`src/rtl/uart_rx.sv`:
```
// 8N1 asynchronous serial receiver: two-flop synchroniser, mid-bit sampling FSM,
// and a one-entry holding register with valid/ready handshake and error flags.
module uart_rx #(
  parameter int unsigned clocks_per_bit = 4
) (
  input  logic       clk,
  input  logic       rst_n,
  input  logic       in_rx,
  input  logic       rx_ready,
  output logic [7:0] out_data,
  output logic       out_valid,
  output logic       out_frame_err,
  output logic       out_overrun,
  output logic       out_busy
);

  localparam int unsigned CNT_W = (clocks_per_bit > 1) ? $clog2(clocks_per_bit) : 1;
  localparam logic [CNT_W-1:0] HALF_RELOAD = CNT_W'(clocks_per_bit / 2 - 1);
  localparam logic [CNT_W-1:0] BIT_RELOAD  = CNT_W'(clocks_per_bit - 1);

  typedef enum logic [2:0] {
    ST_IDLE,
    ST_START,
    ST_DATA,
    ST_STOP,
    ST_BREAK
  } state_e;

  state_e           state_q, state_d;
  logic             s1_q, s1_d;
  logic             s2_q, s2_d;
  logic [CNT_W-1:0] cnt_q, cnt_d;
  logic [2:0]       idx_q, idx_d;
  logic [7:0]       shift_q, shift_d;
  logic [7:0]       data_q, data_d;
  logic             valid_q, valid_d;
  logic             frame_err_q, frame_err_d;
  logic             overrun_q, overrun_d;

  logic rx_s;
  logic byte_done;
  logic consume;

  assign rx_s    = s2_q;
  assign consume = valid_q & rx_ready;

  // NOTE: every output of this block gets a default first, so no path can leave a
  // signal unassigned and infer a latch.
  always_comb begin
    s1_d        = in_rx;
    s2_d        = s1_q;
    state_d     = state_q;
    cnt_d       = cnt_q;
    idx_d       = idx_q;
    shift_d     = shift_q;
    data_d      = data_q;
    valid_d     = valid_q;
    overrun_d   = overrun_q;
    frame_err_d = 1'b0;
    byte_done   = 1'b0;

    unique case (state_q)
      ST_IDLE: begin
        if (!rx_s) begin
          state_d = ST_START;
          cnt_d   = HALF_RELOAD;
        end
      end

      ST_START: begin
        if (cnt_q != '0) begin
          cnt_d = cnt_q - 1'b1;
        end else if (rx_s) begin
          state_d = ST_IDLE;
        end else begin
          state_d = ST_DATA;
          idx_d   = 3'd0;
          cnt_d   = BIT_RELOAD;
        end
      end

      ST_DATA: begin
        if (cnt_q != '0) begin
          cnt_d = cnt_q - 1'b1;
        end else begin
          shift_d = {rx_s, shift_q[7:1]};
          idx_d   = idx_q + 3'd1;
          cnt_d   = BIT_RELOAD;
          if (idx_q == 3'd7) begin
            state_d = ST_STOP;
          end
        end
      end

      ST_STOP: begin
        if (cnt_q != '0) begin
          cnt_d = cnt_q - 1'b1;
        end else if (rx_s) begin
          // Leaving at mid-stop lets a start edge right after a short stop bit be caught.
          byte_done = 1'b1;
          state_d   = ST_IDLE;
        end else begin
          frame_err_d = 1'b1;
          state_d     = ST_BREAK;
        end
      end

      ST_BREAK: begin
        if (rx_s) begin
          state_d = ST_IDLE;
        end
      end

      default: state_d = ST_IDLE;
    endcase

    // Consume first, so a byte landing on the same edge still leaves valid set.
    if (consume) begin
      valid_d   = 1'b0;
      overrun_d = 1'b0;
    end
    if (byte_done) begin
      data_d  = shift_q;
      valid_d = 1'b1;
      if (valid_q && !rx_ready) begin
        overrun_d = 1'b1;
      end
    end
  end

  // NOTE: sequential state uses non-blocking assignments so all flops update together
  // from the values present before the edge.
  always_ff @(posedge clk or negedge rst_n) begin
    if (!rst_n) begin
      s1_q        <= 1'b1;
      s2_q        <= 1'b1;
      state_q     <= ST_IDLE;
      cnt_q       <= '0;
      idx_q       <= '0;
      shift_q     <= '0;
      data_q      <= '0;
      valid_q     <= 1'b0;
      frame_err_q <= 1'b0;
      overrun_q   <= 1'b0;
    end else begin
      s1_q        <= s1_d;
      s2_q        <= s2_d;
      state_q     <= state_d;
      cnt_q       <= cnt_d;
      idx_q       <= idx_d;
      shift_q     <= shift_d;
      data_q      <= data_d;
      valid_q     <= valid_d;
      frame_err_q <= frame_err_d;
      overrun_q   <= overrun_d;
    end
  end

  assign out_data      = data_q;
  assign out_valid     = valid_q;
  assign out_frame_err = frame_err_q;
  assign out_overrun   = overrun_q;
  assign out_busy      = (state_q != ST_IDLE);

endmodule

```
`config.mk`:
```
export PLATFORM = ihp-sg13g2
export DESIGN_NAME = uart_rx
export DESIGN_NICKNAME = d
export VERILOG_FILES = /design/src/rtl/uart_rx.sv
export SDC_FILE = /design/constraint.sdc
export NUM_CORES = 1
export LEC_CHECK = 0
export ABC_AREA = 1
export BUFFER_PORTS_ARGS = -buffer_cell sg13g2_buf_2
export CORE_MARGIN = 20
export CORE_UTILIZATION = 56
export CTS_CLUSTER_SIZE = 8
export DETAILED_ROUTE_END_ITERATION = 7
export PLACE_DENSITY = 0.83
export SLEW_MARGIN = 10
export SYNTH_ARGS = -nofsm -noshare
export SYNTH_HDL_FRONTEND = slang
export SYNTH_SLANG_ARGS = --single-unit
```
`constraint.sdc`:
```
create_clock -name clk -period 1.04 [get_ports clk]
set_input_delay 0.156 -clock clk [delete_from_list [all_inputs] [get_ports clk]]
set_output_delay 0.156 -clock clk [all_outputs]
set_load 0.01 [all_outputs]
```
=== Yosys cells after proc, flatten, opt, wreduce, memory -nomap -nowiden ===
Index checks and enable logic that the tools add are counted.

* Multipliers: 0
* Shifts and indexed selects: 0
* Divide/modulo/power cells: 0
* $add $sub $neg: 2
* Bitwise gates (word level): 2
* Mux-type cells: 30
* Reduce and logical (&&, ||, !) cells: 12
* Equal/unequal tests: 14
* $lt $le $gt $ge: 0

{| class="wikitable"
|+ Operators by type and width
! cell !! count
|-
| 3-bit 2-to-1 mux || 10
|-
| 2-bit inequality test, second input constant || 8
|-
| 3-bit case mux with 5 select lines || 1
|-
| 2-bit 2-to-1 mux || 6
|-
| 1-bit 2-to-1 mux || 11
|-
| 2-bit case mux with 4 select lines || 1
|-
| 4-bit AND reduction || 2
|-
| 3-bit by 2-bit equality test with 1-bit output, second input constant || 2
|-
| 3-bit equality test, second input constant || 2
|-
| 3-bit case mux with 2 select lines || 1
|-
| 6-bit AND reduction || 1
|-
| 2-bit nonzero test || 3
|-
| 4-bit nonzero test || 1
|-
| 3-bit by 1-bit adder with 3-bit output, second input constant || 1
|-
| 3-bit by 1-bit equality test with 1-bit output, second input constant || 1
|-
| 3-bit zero test || 1
|-
| 3-bit inequality test, second input constant || 1
|-
| 3-bit nonzero test || 1
|-
| 2-bit AND reduction || 1
|-
| 2-bit by 1-bit subtractor with 2-bit output, second input constant || 1
|-
| 1-bit bitwise AND || 1
|-
| 1-bit logical AND || 1
|-
| 1-bit zero test || 1
|-
| 1-bit NOT || 1
|}

* Bits in writable memories: 0
* Memories: 0
* Bits of input ports: 4
* Bits in latches: 0
* Memory bits (read-only): 0
* Flip-flop bits (word level): 29
* Logic and storage cells: 70
* Output and inout port bits: 12

=== Depth between registers and ports, before layout ===
Gate-level depths: netlist of run 1.

* Word-level depth: 4
* Gate-level depth with buffers: 8

=== Worst setup path before layout of run 1 ===
OpenSTA, ideal clock, no wires.

* Kind: reg2reg
* Start point: register state_q[2]
* End point: register shift_q[7]
* Stages on the path, launching flop included: 7
* Setup time: 0.126 ns
* Path slack: 0.194 ns
* Path buffers: 1
* Arrival: 0.719 ns
* Period minus slack after synthesis: 0.846 ns
* Cells stage by stage: dfrbpq_1 > nor2_2 > nand2_2 > nor2_2 > buf_8 > nand2_1 > o21ai_1

* Longest elaborated chain between the ends: 2

{| class="wikitable"
|+ RTL lines
! item !! RTL line !! source
|-
| start, declared || 29 || <nowiki>state_e state_q, state_d;</nowiki>
|-
| start signal, assigned || 148 || <nowiki>state_q <= state_d;</nowiki>
|-
| 3-bit by 2-bit equality test with 1-bit output || 62 || <nowiki>unique case (state_q)</nowiki>
|-
| 2-bit AND reduction (no source line) || -- ||
|-
| end signal, assigned || 151 || <nowiki>shift_q <= shift_d;</nowiki>
|-
| end, declared || 34 || <nowiki>logic [7:0] shift_q, shift_d;</nowiki>
|}

Every way passes these cells.
A chain may end at the register's enable or synchronous reset.

=== Worst setup path in the final report of run 1 ===
* Start point: register state_q[0]
* End point: register data_q[3] (netlist: out_data[3])

* Longest elaborated chain between the ends: 2

{| class="wikitable"
|+ RTL lines
! item !! RTL line !! source
|-
| 3-bit by 2-bit equality test with 1-bit output || 62 ||
|-
| 1-bit 2-to-1 mux || 62 ||
|-
| end signal, assigned || 152 || <nowiki>data_q <= data_d;</nowiki>
|-
| end, declared || 35 || <nowiki>logic [7:0] data_q, data_d;</nowiki>
|}

Every way passes these cells.

==> out/results.txt, run 1 <==
Part of the Yosys area used for sequential elements: 60.9%
Mapped Area: 0.00233 sq mm
Area contributors post-synth: dfrbpq_1 (61%), nand2_1 (14%), o21ai_1 (7.4%), inv_1 (4.0%), nand3_1 (2.7%)
F_max: 1050 MHz
Slew Limit Fails: 0
CTS tree: built
Gate Count Post-Synth: 141
Setup ws final: 0.0843 ns
Worst hold endpoint: s1_q$_DFF_PN1_
Final Util: 67.0%
Final GP Congestion: 0.486
Hold Crit Class: input pin to flop
DRC: 0
Drt via density: 5.57
Number of global-route vias before repair: 998
Synth top area share: 60.9%
Max IR drop VDD: 8.42 mV
CP Data Arrival Time: 1.05 ns
Switching portion of total power: 24.2%
Measured slew at the worst slew-check pin: 0.229 ns
Worst reg-to-reg setup slack: 0.08 ns
Initial antenna violation count: 0
Total clock buffers created by CTS: 9
Final wirelength: 3540 um
Global route total overflow: 0
Pint: 2200 uW
Switching Power: 702 uW
Vias: 974
Critical path capture point type: flop
Placement-stage cell area: 0.00249 sq mm
Diodes inserted: 0
TNS Setup: 0 ns
Worst-path fanout max: 8
Max-slew headroom at the worst pin: 90.9%
Port Buffers: 15
GRT Util Overall: 5.07%
Clock power frac: 14.7%
Max Cap Viol: 0
Reg2reg path depth: 5
Net count after synthesis: 145
Reg2reg start: state_q[0]$_DFFE_PN0P_
Final Hold Vio Count: 0
Post-synth top area cell: dfrbpq_1
Clock transition at the registers of the reported paths: 0.05 ns
Mapped Avg Cell Area: 16.5 sq um
Final Cycle Share: 91.9%
HP Start: in_rx
Fin crit period: 0.956 ns
LEAKAGE: 0.0921 uW
First-pass GRT wire length: 5800 um
Power Dens Cells: 1110 mW/mm^2
# IOs: 16
Compound-Gate Fraction of Synth Area: 8.55%
Most frequent cells in the layout: nand2_1 (43), dfrbpq_1 (28), buf_2 (27)
Setup violations, final: 0
Proportion of power drawn by combinational gates: 19.8%
Layout cell share with drive strength beyond 1: 22.3%
Core Rows: 16
Tap Count: 0
CTS root buffer: buf_2
CORE AREA: 0.00389 sq mm
Xor/xnor share of the synthesized area: 0.622%
Commonest non-fill, non-tap cell in the layout: nand2_1
Synth warn: 1
Post-detailed-route wirelength per cell: 20.2 um
# nets final: 178
Worst Setup Path Type: flop to flop
HPWL after DPL: 2680 um
RSZ-0062 raised after global routing: no
ANT nets after route: 0
Largest family of logic cells by synthesized area: simple AND/OR/NAND/NOR gates
Worst path required time: 1.14 ns
Worst skew pair latency: 0.23 ns
Max Root-Sink Buffers: 2
Post-Route Skew: 0.0116 ns
Die Y: 105 um
Post-route cell area: 0.00261 sq mm
Pin count of the biggest net entering global routing: 9
Drt first pass iters: 4
Sink Count: 29
Worst slack, placed: 0.0521 ns
Outcome: finished clean
Die W: 105 um
CTS H-tree depth: 3
Critical R2R Capture: out_data[3]$_DFFE_PN0P_
CTS Hold Bufs: 0
Layout area overhead: 11.7%
Worst Hold Depth: 2
Seq pwr share: 65.5%
Multiplexer share of the synthesized area: 0%
Post-synthesis simple-gate area fraction: 23.2%
Startpoint Class: flop
Fin Hold WS: 0.0345 ns
Flops & latches, synth: 29
Die area: 0.0109 sq mm
Count of different cell masters after synthesis: 17
Max-fanout violation count: 0
Starting density of the core: 60.0%
DR iter-0 viols: 56
==> sequential cells by signal, summed over array words and instances (netlist names) <==
name	cells
s1_q	1
shift_q	8
out_overrun	1
out_valid	1
out_frame_err	1
out_data	8
rx_s	1
idx_q	3
state_q	3
cnt_q	2
==> routing by layer <==
metal / part of all wire [%] / up-vias / GRT usage, % / wire (um)
Metal1: - / 532 / - / -
Metal2: 54 / 426 / 12.5 / 1910
Metal3: 45 / 16 / 8.37 / 1580
Metal4: 1.6 / 0 / 0 / 55
Metal5: 0 / - / 0 / 0
==> synthesized netlist by cell type <==
cell type,n
nand2_1,44
dfrbpq_1,29
o21ai_1,19
inv_1,17
nand3_1,7
nor2_1,5
nor2_2,4
a21oi_1,3
buf_8,2
nand2_2,2
nand2b_1,2
nor2b_1,2
inv_2,1
inv_4,1
nand4_1,1
nor3_1,1
xor2_1,1
==> worst max-delay path, stage by stage, from the launching register on <==
cell and delay, ns:
dfrbpq_1 0.25, nand3_1 0.12, nor2_2 0.10, nand2_2 0.12
buf_2 0.14, o21ai_1 0.10
==> worst max path at each step <==
stage | endpoint | cells after the start | from
floorplan | shift_q[7]$_DFFE_PN0P_ | 6 | state_q[2]$_DFFE_PN0P_
global placement | shift_q[3]$_DFFE_PN0P_ | 6 | state_q[2]$_DFFE_PN0P_
detailed placement | shift_q[3]$_DFFE_PN0P_ | 6 | state_q[2]$_DFFE_PN0P_
CTS | shift_q[3]$_DFFE_PN0P_ | 6 | state_q[2]$_DFFE_PN0P_
global route | state_q[0]$_DFFE_PN0P_ | 7 | state_q[1]$_DFFE_PN0P_
finish | out_data[3]$_DFFE_PN0P_ | 5 | state_q[0]$_DFFE_PN0P_
==> cell families (layout without fill, tap and decap cells) <==
| kind of cell | count (synthesis) | in the layout |
|---|---|---|
| AND/OR/NAND/NOR | 68 | 68 |
| flip-flops | 29 | 29 |
| AO/OA/AOI/OAI | 22 | 22 |
| buffers and inverters | 21 | 55 |
| XOR/XNOR | 1 | 1 |
==> timing repair <==
item                                    CTS  global route
hold endpoints to repair                  0             0
endpoints found under the setup margin    0            11
resized for setup                         0             6
setup buffers                             0             0
==> power groups by stage <==
| stage | registers [uW] | clock network [uW] | logic, uW |
|---|---|---|---|
| floorplan | 1910 | 0 | 400 |
| global placement | 1910 | 0 | 529 |
| detailed placement | 1920 | 0 | 548 |
| CTS | 1900 | 436 | 554 |
| global route | 1920 | 486 | 656 |
| finish | 1900 | 426 | 573 |
==> cell type report <==
| type | instances | area [sq um] |
|---|---|---|
| Sequential cell | 29 | 1420 |
| Fill cell | 195 | 1280 |
| Multi-Input combinational cell | 91 | 769 |
| Timing Repair Buffer | 24 | 207 |
| Inverter | 19 | 111 |
| Clock buffer | 9 | 81.6 |
| Clock inverter | 3 | 16.3 |
==> per-stage QoR <==
| stage | instances | total power, uW |
|---|---|---|
| final | 175 | 2900 |
| after global routing | 175 | 3060 |
| after CTS | 175 | 2890 |
| after detailed placement | 163 | 2470 |
| after global placement | 163 | 2440 |
| after floorplan | 141 | 2310 |
Power figures use the tool's default switching activity.
==> run 2, diff against run 1 <==
Settings changed: CORE_UTILIZATION 56 to 60, PLACE_DENSITY 0.83 to 0.88.
Clock period 1.04 ns to 1.1 ns, I/O delays scaled along.
==> out/results.txt, run 2 (synthesis gave the netlist of run 1 again) <==
Outcome: finished clean
Commonest non-fill, non-tap cell in the layout: nand2_1
Most frequent cells in the layout: nand2_1 (44), dfrbpq_1 (28), buf_2 (26)
Die area: 0.0105 sq mm
CP max stage cell: dfrbpq_2
CORE AREA: 0.00351 sq mm
GRT Util Overall: 5.24%
CTS root buffer: buf_2
Worst path required time: 1.19 ns
Setup violations, final: 0
Max Cap Viol: 0
Worst-path fanout max: 8
Critical path capture point type: flop
Drt first pass iters: 4
Reg2reg start: state_q[2]$_DFFE_PN0P_
Critical R2R Capture: shift_q[5]$_DFFE_PN0P_
Layout cell share with drive strength beyond 1: 20.0%
Hold Crit Class: input pin to flop
Placement-stage cell area: 0.00248 sq mm
Max-fanout violation count: 0
Initial antenna violation count: 0
Total power: 2720 uW
Vias: 1000
Worst Setup Path Type: flop to flop
HP Start: in_rx
Max IR drop VDD: 6.87 mV
CP cell instances: nor2_2 > nand2_2 > nor2_2 > buf_2 > nand2_1 > o21ai_1
Power Dens Cells: 1050 mW/mm^2
Worst hold endpoint: s1_q$_DFF_PN1_
Final wirelength: 3660 um
Register area: 0.00142 sq mm
DRC: 0
Fin Hold WS: 0.0469 ns
CP dominant cell by count: nor2_2
Routed wl Metal4: 105 um
Layout area overhead: 11.0%
Slew Limit Fails: 0
Startpoint Class: flop
Fin crit period: 0.959 ns
DR iter-0 viols: 54
Post-detailed-route wirelength per cell: 20.9 um
Worst Hold Depth: 2
Die W: 102 um
Multi-input logic area: 755 sq um
Post-Route Skew: 0.00662 ns
Final Cycle Share: 87.2%
RSZ-0062 raised after global routing: no
CTS H-tree depth: 3
CTS tree: built
CP Data Arrival Time: 1.05 ns
Final Hold Vio Count: 0
# IOs: 16
Number of global-route vias before repair: 976
Max Root-Sink Buffers: 2
Measured slew at the worst slew-check pin: 0.243 ns
Worst skew pair latency: 0.22 ns
# nets final: 178
WL Metal3: 1540 um
First-pass GRT wire length: 5820 um
Max incr delay on CP: 0.24 ns
Clock transition at the registers of the reported paths: 0.05 ns
Port Buffers: 15
Diodes inserted: 0
Tap Count: 0
F_max: 1040 MHz
TNS Setup: 0 ns
DRT Metal2 WL: 2010 um
Total clock buffers created by CTS: 9
Global route total overflow: 0
ANT nets after route: 0
Core Rows: 15
Drt via density: 5.71
Sink Count: 29
Final Util: 73.8%
Pin count of the biggest net entering global routing: 9
# fillers: 160
Worst reg-to-reg setup slack: 0.14 ns
Reg2reg path depth: 6
Max-slew headroom at the worst pin: 90.3%
Starting density of the core: 66.5%
Post-route cell area: 0.00259 sq mm
Final GP Congestion: 0.478
LEAKAGE: 0.0715 uW
HPWL after DPL: 2770 um
Die Y: 102 um
run 2: cell types whose count changed in the layout (fill, tap and decap cells not counted):
| cell | change |
|---|---|
| nor3_2 | -1 |
| nor2b_1 | +1 |
| nand2_1 | +1 |
| nor2b_2 | -1 |
| buf_1 | +1 |
| buf_2 | -1 |
| nor3_1 | +1 |
| nand2_2 | -1 |
run 2: area by class of cell:
type	count	area share, %
clock buffers	9	3.15
clock inverters	3	0.630
multi-input cells	91	29.1
repair buffers	24	7.91
flip-flops and latches	29	54.9
inverters	19	4.27
run 2: repair_timing:
item,4_1_cts,5_1_grt
hold buffers,0,0
gates resized for setup,0,1
setup endpoints to repair,0,3
hold endpoints to repair,0,0
setup buffers,0,1
run 2: layer usage:
| layer | up-vias | part of all wire (%) | track usage (%) |
|---|---|---|---|
| Metal5 | - | 0 | 0 |
| Metal4 | 0 | 2.9 | 0 |
| Metal3 | 28 | 42 | 7.52 |
| Metal2 | 440 | 55 | 14.3 |
| Metal1 | 532 | - | - |
run 2: critical path, delay by kind of cell (launching register included):
| kind | cells | cell delay [ns] |
|---|---|---|
| AOI/OAI and AO/OA | 1 | 0.04 |
| DFF | 1 | 0.24 |
| buffers and inverters | 1 | 0.16 |
| and+or+nand+nor | 4 | 0.38 |
run 2: worst max path at each step:
stage / start / endpoint / slack [ns] / depth (start not counted)
floorplan: state_q[2]$_DFFE_PN0P_ / shift_q[7]$_DFFE_PN0P_ / 0.25 / 6
global route: state_q[0]$_DFFE_PN0P_ / out_data[7]$_DFFE_PN0P_ / 0.05 / 5
detailed placement: state_q[2]$_DFFE_PN0P_ / out_data[7]$_DFFE_PN0P_ / 0.09 / 6
global placement: state_q[2]$_DFFE_PN0P_ / shift_q[3]$_DFFE_PN0P_ / 0.16 / 6
CTS: state_q[2]$_DFFE_PN0P_ / out_data[7]$_DFFE_PN0P_ / 0.06 / 6
finish: state_q[2]$_DFFE_PN0P_ / shift_q[5]$_DFFE_PN0P_ / 0.14 / 6
run 2: report_power, final:
group | internal [uW] | switching (uW)
Clock | 168 | 238
Sequential | 1690 | 108
Combinational | 208 | 306
run 2: metrics by stage:
stage / setup WS (ns) / instances
6_report: 0.141 / 175
5_1_grt: 0.0540 / 175
4_1_cts: 0.0567 / 174
2_1_floorplan: 0.254 / 141
3_3_place_gp: 0.155 / 162
3_5_place_dp: 0.0930 / 162
==> run 3, diff against run 2 <==
Clock period 1.1 ns to 1.2 ns, I/O delays scaled along.
==> out/results.txt, run 3 (synthesis gave the netlist of run 1 again) <==
Outcome: finished clean
Startpoint Class: flop
Clock power frac: 14.7%
Setup violations, final: 0
Layout cell share with drive strength beyond 1: 18.3%
Final wirelength: 3450 um
Setup ws final: 0.178 ns
Final Hold Vio Count: 0
Final Cycle Share: 85.2%
Fin crit period: 1.02 ns
Measured slew at the worst slew-check pin: 0.216 ns
Reg2reg path depth: 6
Top sig layer: Metal4
Port Buffers: 15
Clock transition at the registers of the reported paths: 0.05 ns
Worst skew pair latency: 0.22 ns
# IOs: 16
Die W: 102 um
RSZ-0062 raised after global routing: no
Global route total overflow: 0
Vias: 1009
Worst Hold Depth: 2
Reg2reg start: state_q[2]$_DFFE_PN0P_
Worst Setup Path Type: flop to flop
Proportion of power drawn by combinational gates: 18.9%
First-pass GRT wire length: 5800 um
Switching Power: 594 uW
Critical R2R Capture: out_data[5]$_DFFE_PN0P_
Worst reg-to-reg setup slack: 0.18 ns
PostCTS Resize Cnt: 0
Initial antenna violation count: 0
Layout area overhead: 10.8%
Slew Limit Fails: 0
DR iter-0 viols: 100
Starting density of the core: 66.5%
CP Data Arrival Time: 1.10 ns
F_max: 978 MHz
Most frequent cells in the layout: nand2_1 (44), dfrbpq_1 (29), buf_2 (24)
Power Dens Cells: 963 mW/mm^2
Seq pwr share: 66.4%
Worst-path fanout max: 8
Post-detailed-route wirelength per cell: 19.7 um
Worst path required time: 1.28 ns
GRT Util Overall: 4.98%
Postcts setup bufs: 0
Worst hold endpoint: s1_q$_DFF_PN1_
Pint: 1900 uW
Max Cap Viol: 0
HPWL after DPL: 2660 um
Pin count of the biggest net entering global routing: 9
Sink Count: 29
DRT Metal2 WL: 1770 um
DRC: 0
Max-slew headroom at the worst pin: 91.4%
TNS Setup: 0 ns
Commonest non-fill, non-tap cell in the layout: nand2_1
Total clock buffers created by CTS: 9
Core Rows: 15
Fin Hold WS: 0.0711 ns
# fillers: 165
Number of global-route vias before repair: 1007
Diodes inserted: 0
HP Start: in_rx
Hold Crit Class: input pin to flop
Die Y: 102 um
Drt first pass iters: 4
Tap Count: 0
Routed wl Metal4: 103 um
WL Metal3: 1570 um
CORE AREA: 0.00351 sq mm
# nets final: 178
Die area: 0.0105 sq mm
ANT nets after route: 0
Max Root-Sink Buffers: 2
CTS root buffer: buf_2
CTS H-tree depth: 3
CTS tree: built
Final GP Congestion: 0.476
Max-fanout violation count: 0
Critical path capture point type: flop
Max IR drop VDD: 13.3 mV
Switching portion of total power: 23.9%
Post-Route Skew: 0.00798 ns
LEAKAGE: 0.0689 uW
Total power: 2490 uW
CTS Hold Bufs: 0
Worst slack, placed: 0.205 ns
Drt via density: 5.77
## run 3: per-stage QoR
step / util (%) / std cells / cell area (sq um)
2_1_floorplan: - / 141 / 2330
3_3_place_gp: 70.9 / 163 / 2490
3_5_place_dp: 70.9 / 163 / 2490
4_1_cts: 73.6 / 175 / 2590
5_1_grt: 73.6 / 175 / 2590
6_report: 73.6 / 175 / 2590
## run 3: power by group through the flow
stage | clock (uW) | sequential [uW] | combinational (uW)
after floorplan | 0 | 1650 | 347
after global placement | 0 | 1660 | 447
after detailed placement | 0 | 1670 | 466
after CTS | 370 | 1650 | 470
after global routing | 408 | 1670 | 541
final | 366 | 1650 | 471
## run 3: area by class of cell
cell class              instances  area [sq um]  area share (%)
multi-input cells              91           755            29.2
inverters                      19           111            4.28
clock inverters                 3          16.3           0.632
repair buffers                 24           201            7.79
clock buffers                   9          81.6            3.16
flip-flops and latches         29          1420            54.9
## run 3: per-layer routing
| layer | vias to the layer above | GRT usage, % |
|---|---|---|
| Metal5 | - | 0 |
| Metal4 | 0 | 0 |
| Metal3 | 28 | 8.21 |
| Metal2 | 449 | 12.2 |
| Metal1 | 532 | - |
## run 3: worst max path at each step
stage                     depth (start not counted)                      end              startpoint
after floorplan                                   6   shift_q[7]$_DFFE_PN0P_  state_q[2]$_DFFE_PN0P_
after global placement                            6  out_data[5]$_DFFE_PN0P_  state_q[2]$_DFFE_PN0P_
after detailed placement                          6  out_data[5]$_DFFE_PN0P_  state_q[2]$_DFFE_PN0P_
after CTS                                         6  out_data[5]$_DFFE_PN0P_  state_q[2]$_DFFE_PN0P_
after global routing                              6   shift_q[5]$_DFFE_PN0P_  state_q[2]$_DFFE_PN0P_
final                                             6  out_data[5]$_DFFE_PN0P_  state_q[2]$_DFFE_PN0P_
## run 3: critical path: stages (launching register included)
cell and delay (ns):
dfrbpq_1 0.26, inv_4 0.05, nand3_1 0.09, nor2_2 0.10, nand2_2 0.12, buf_1 0.16
o21ai_1 0.11
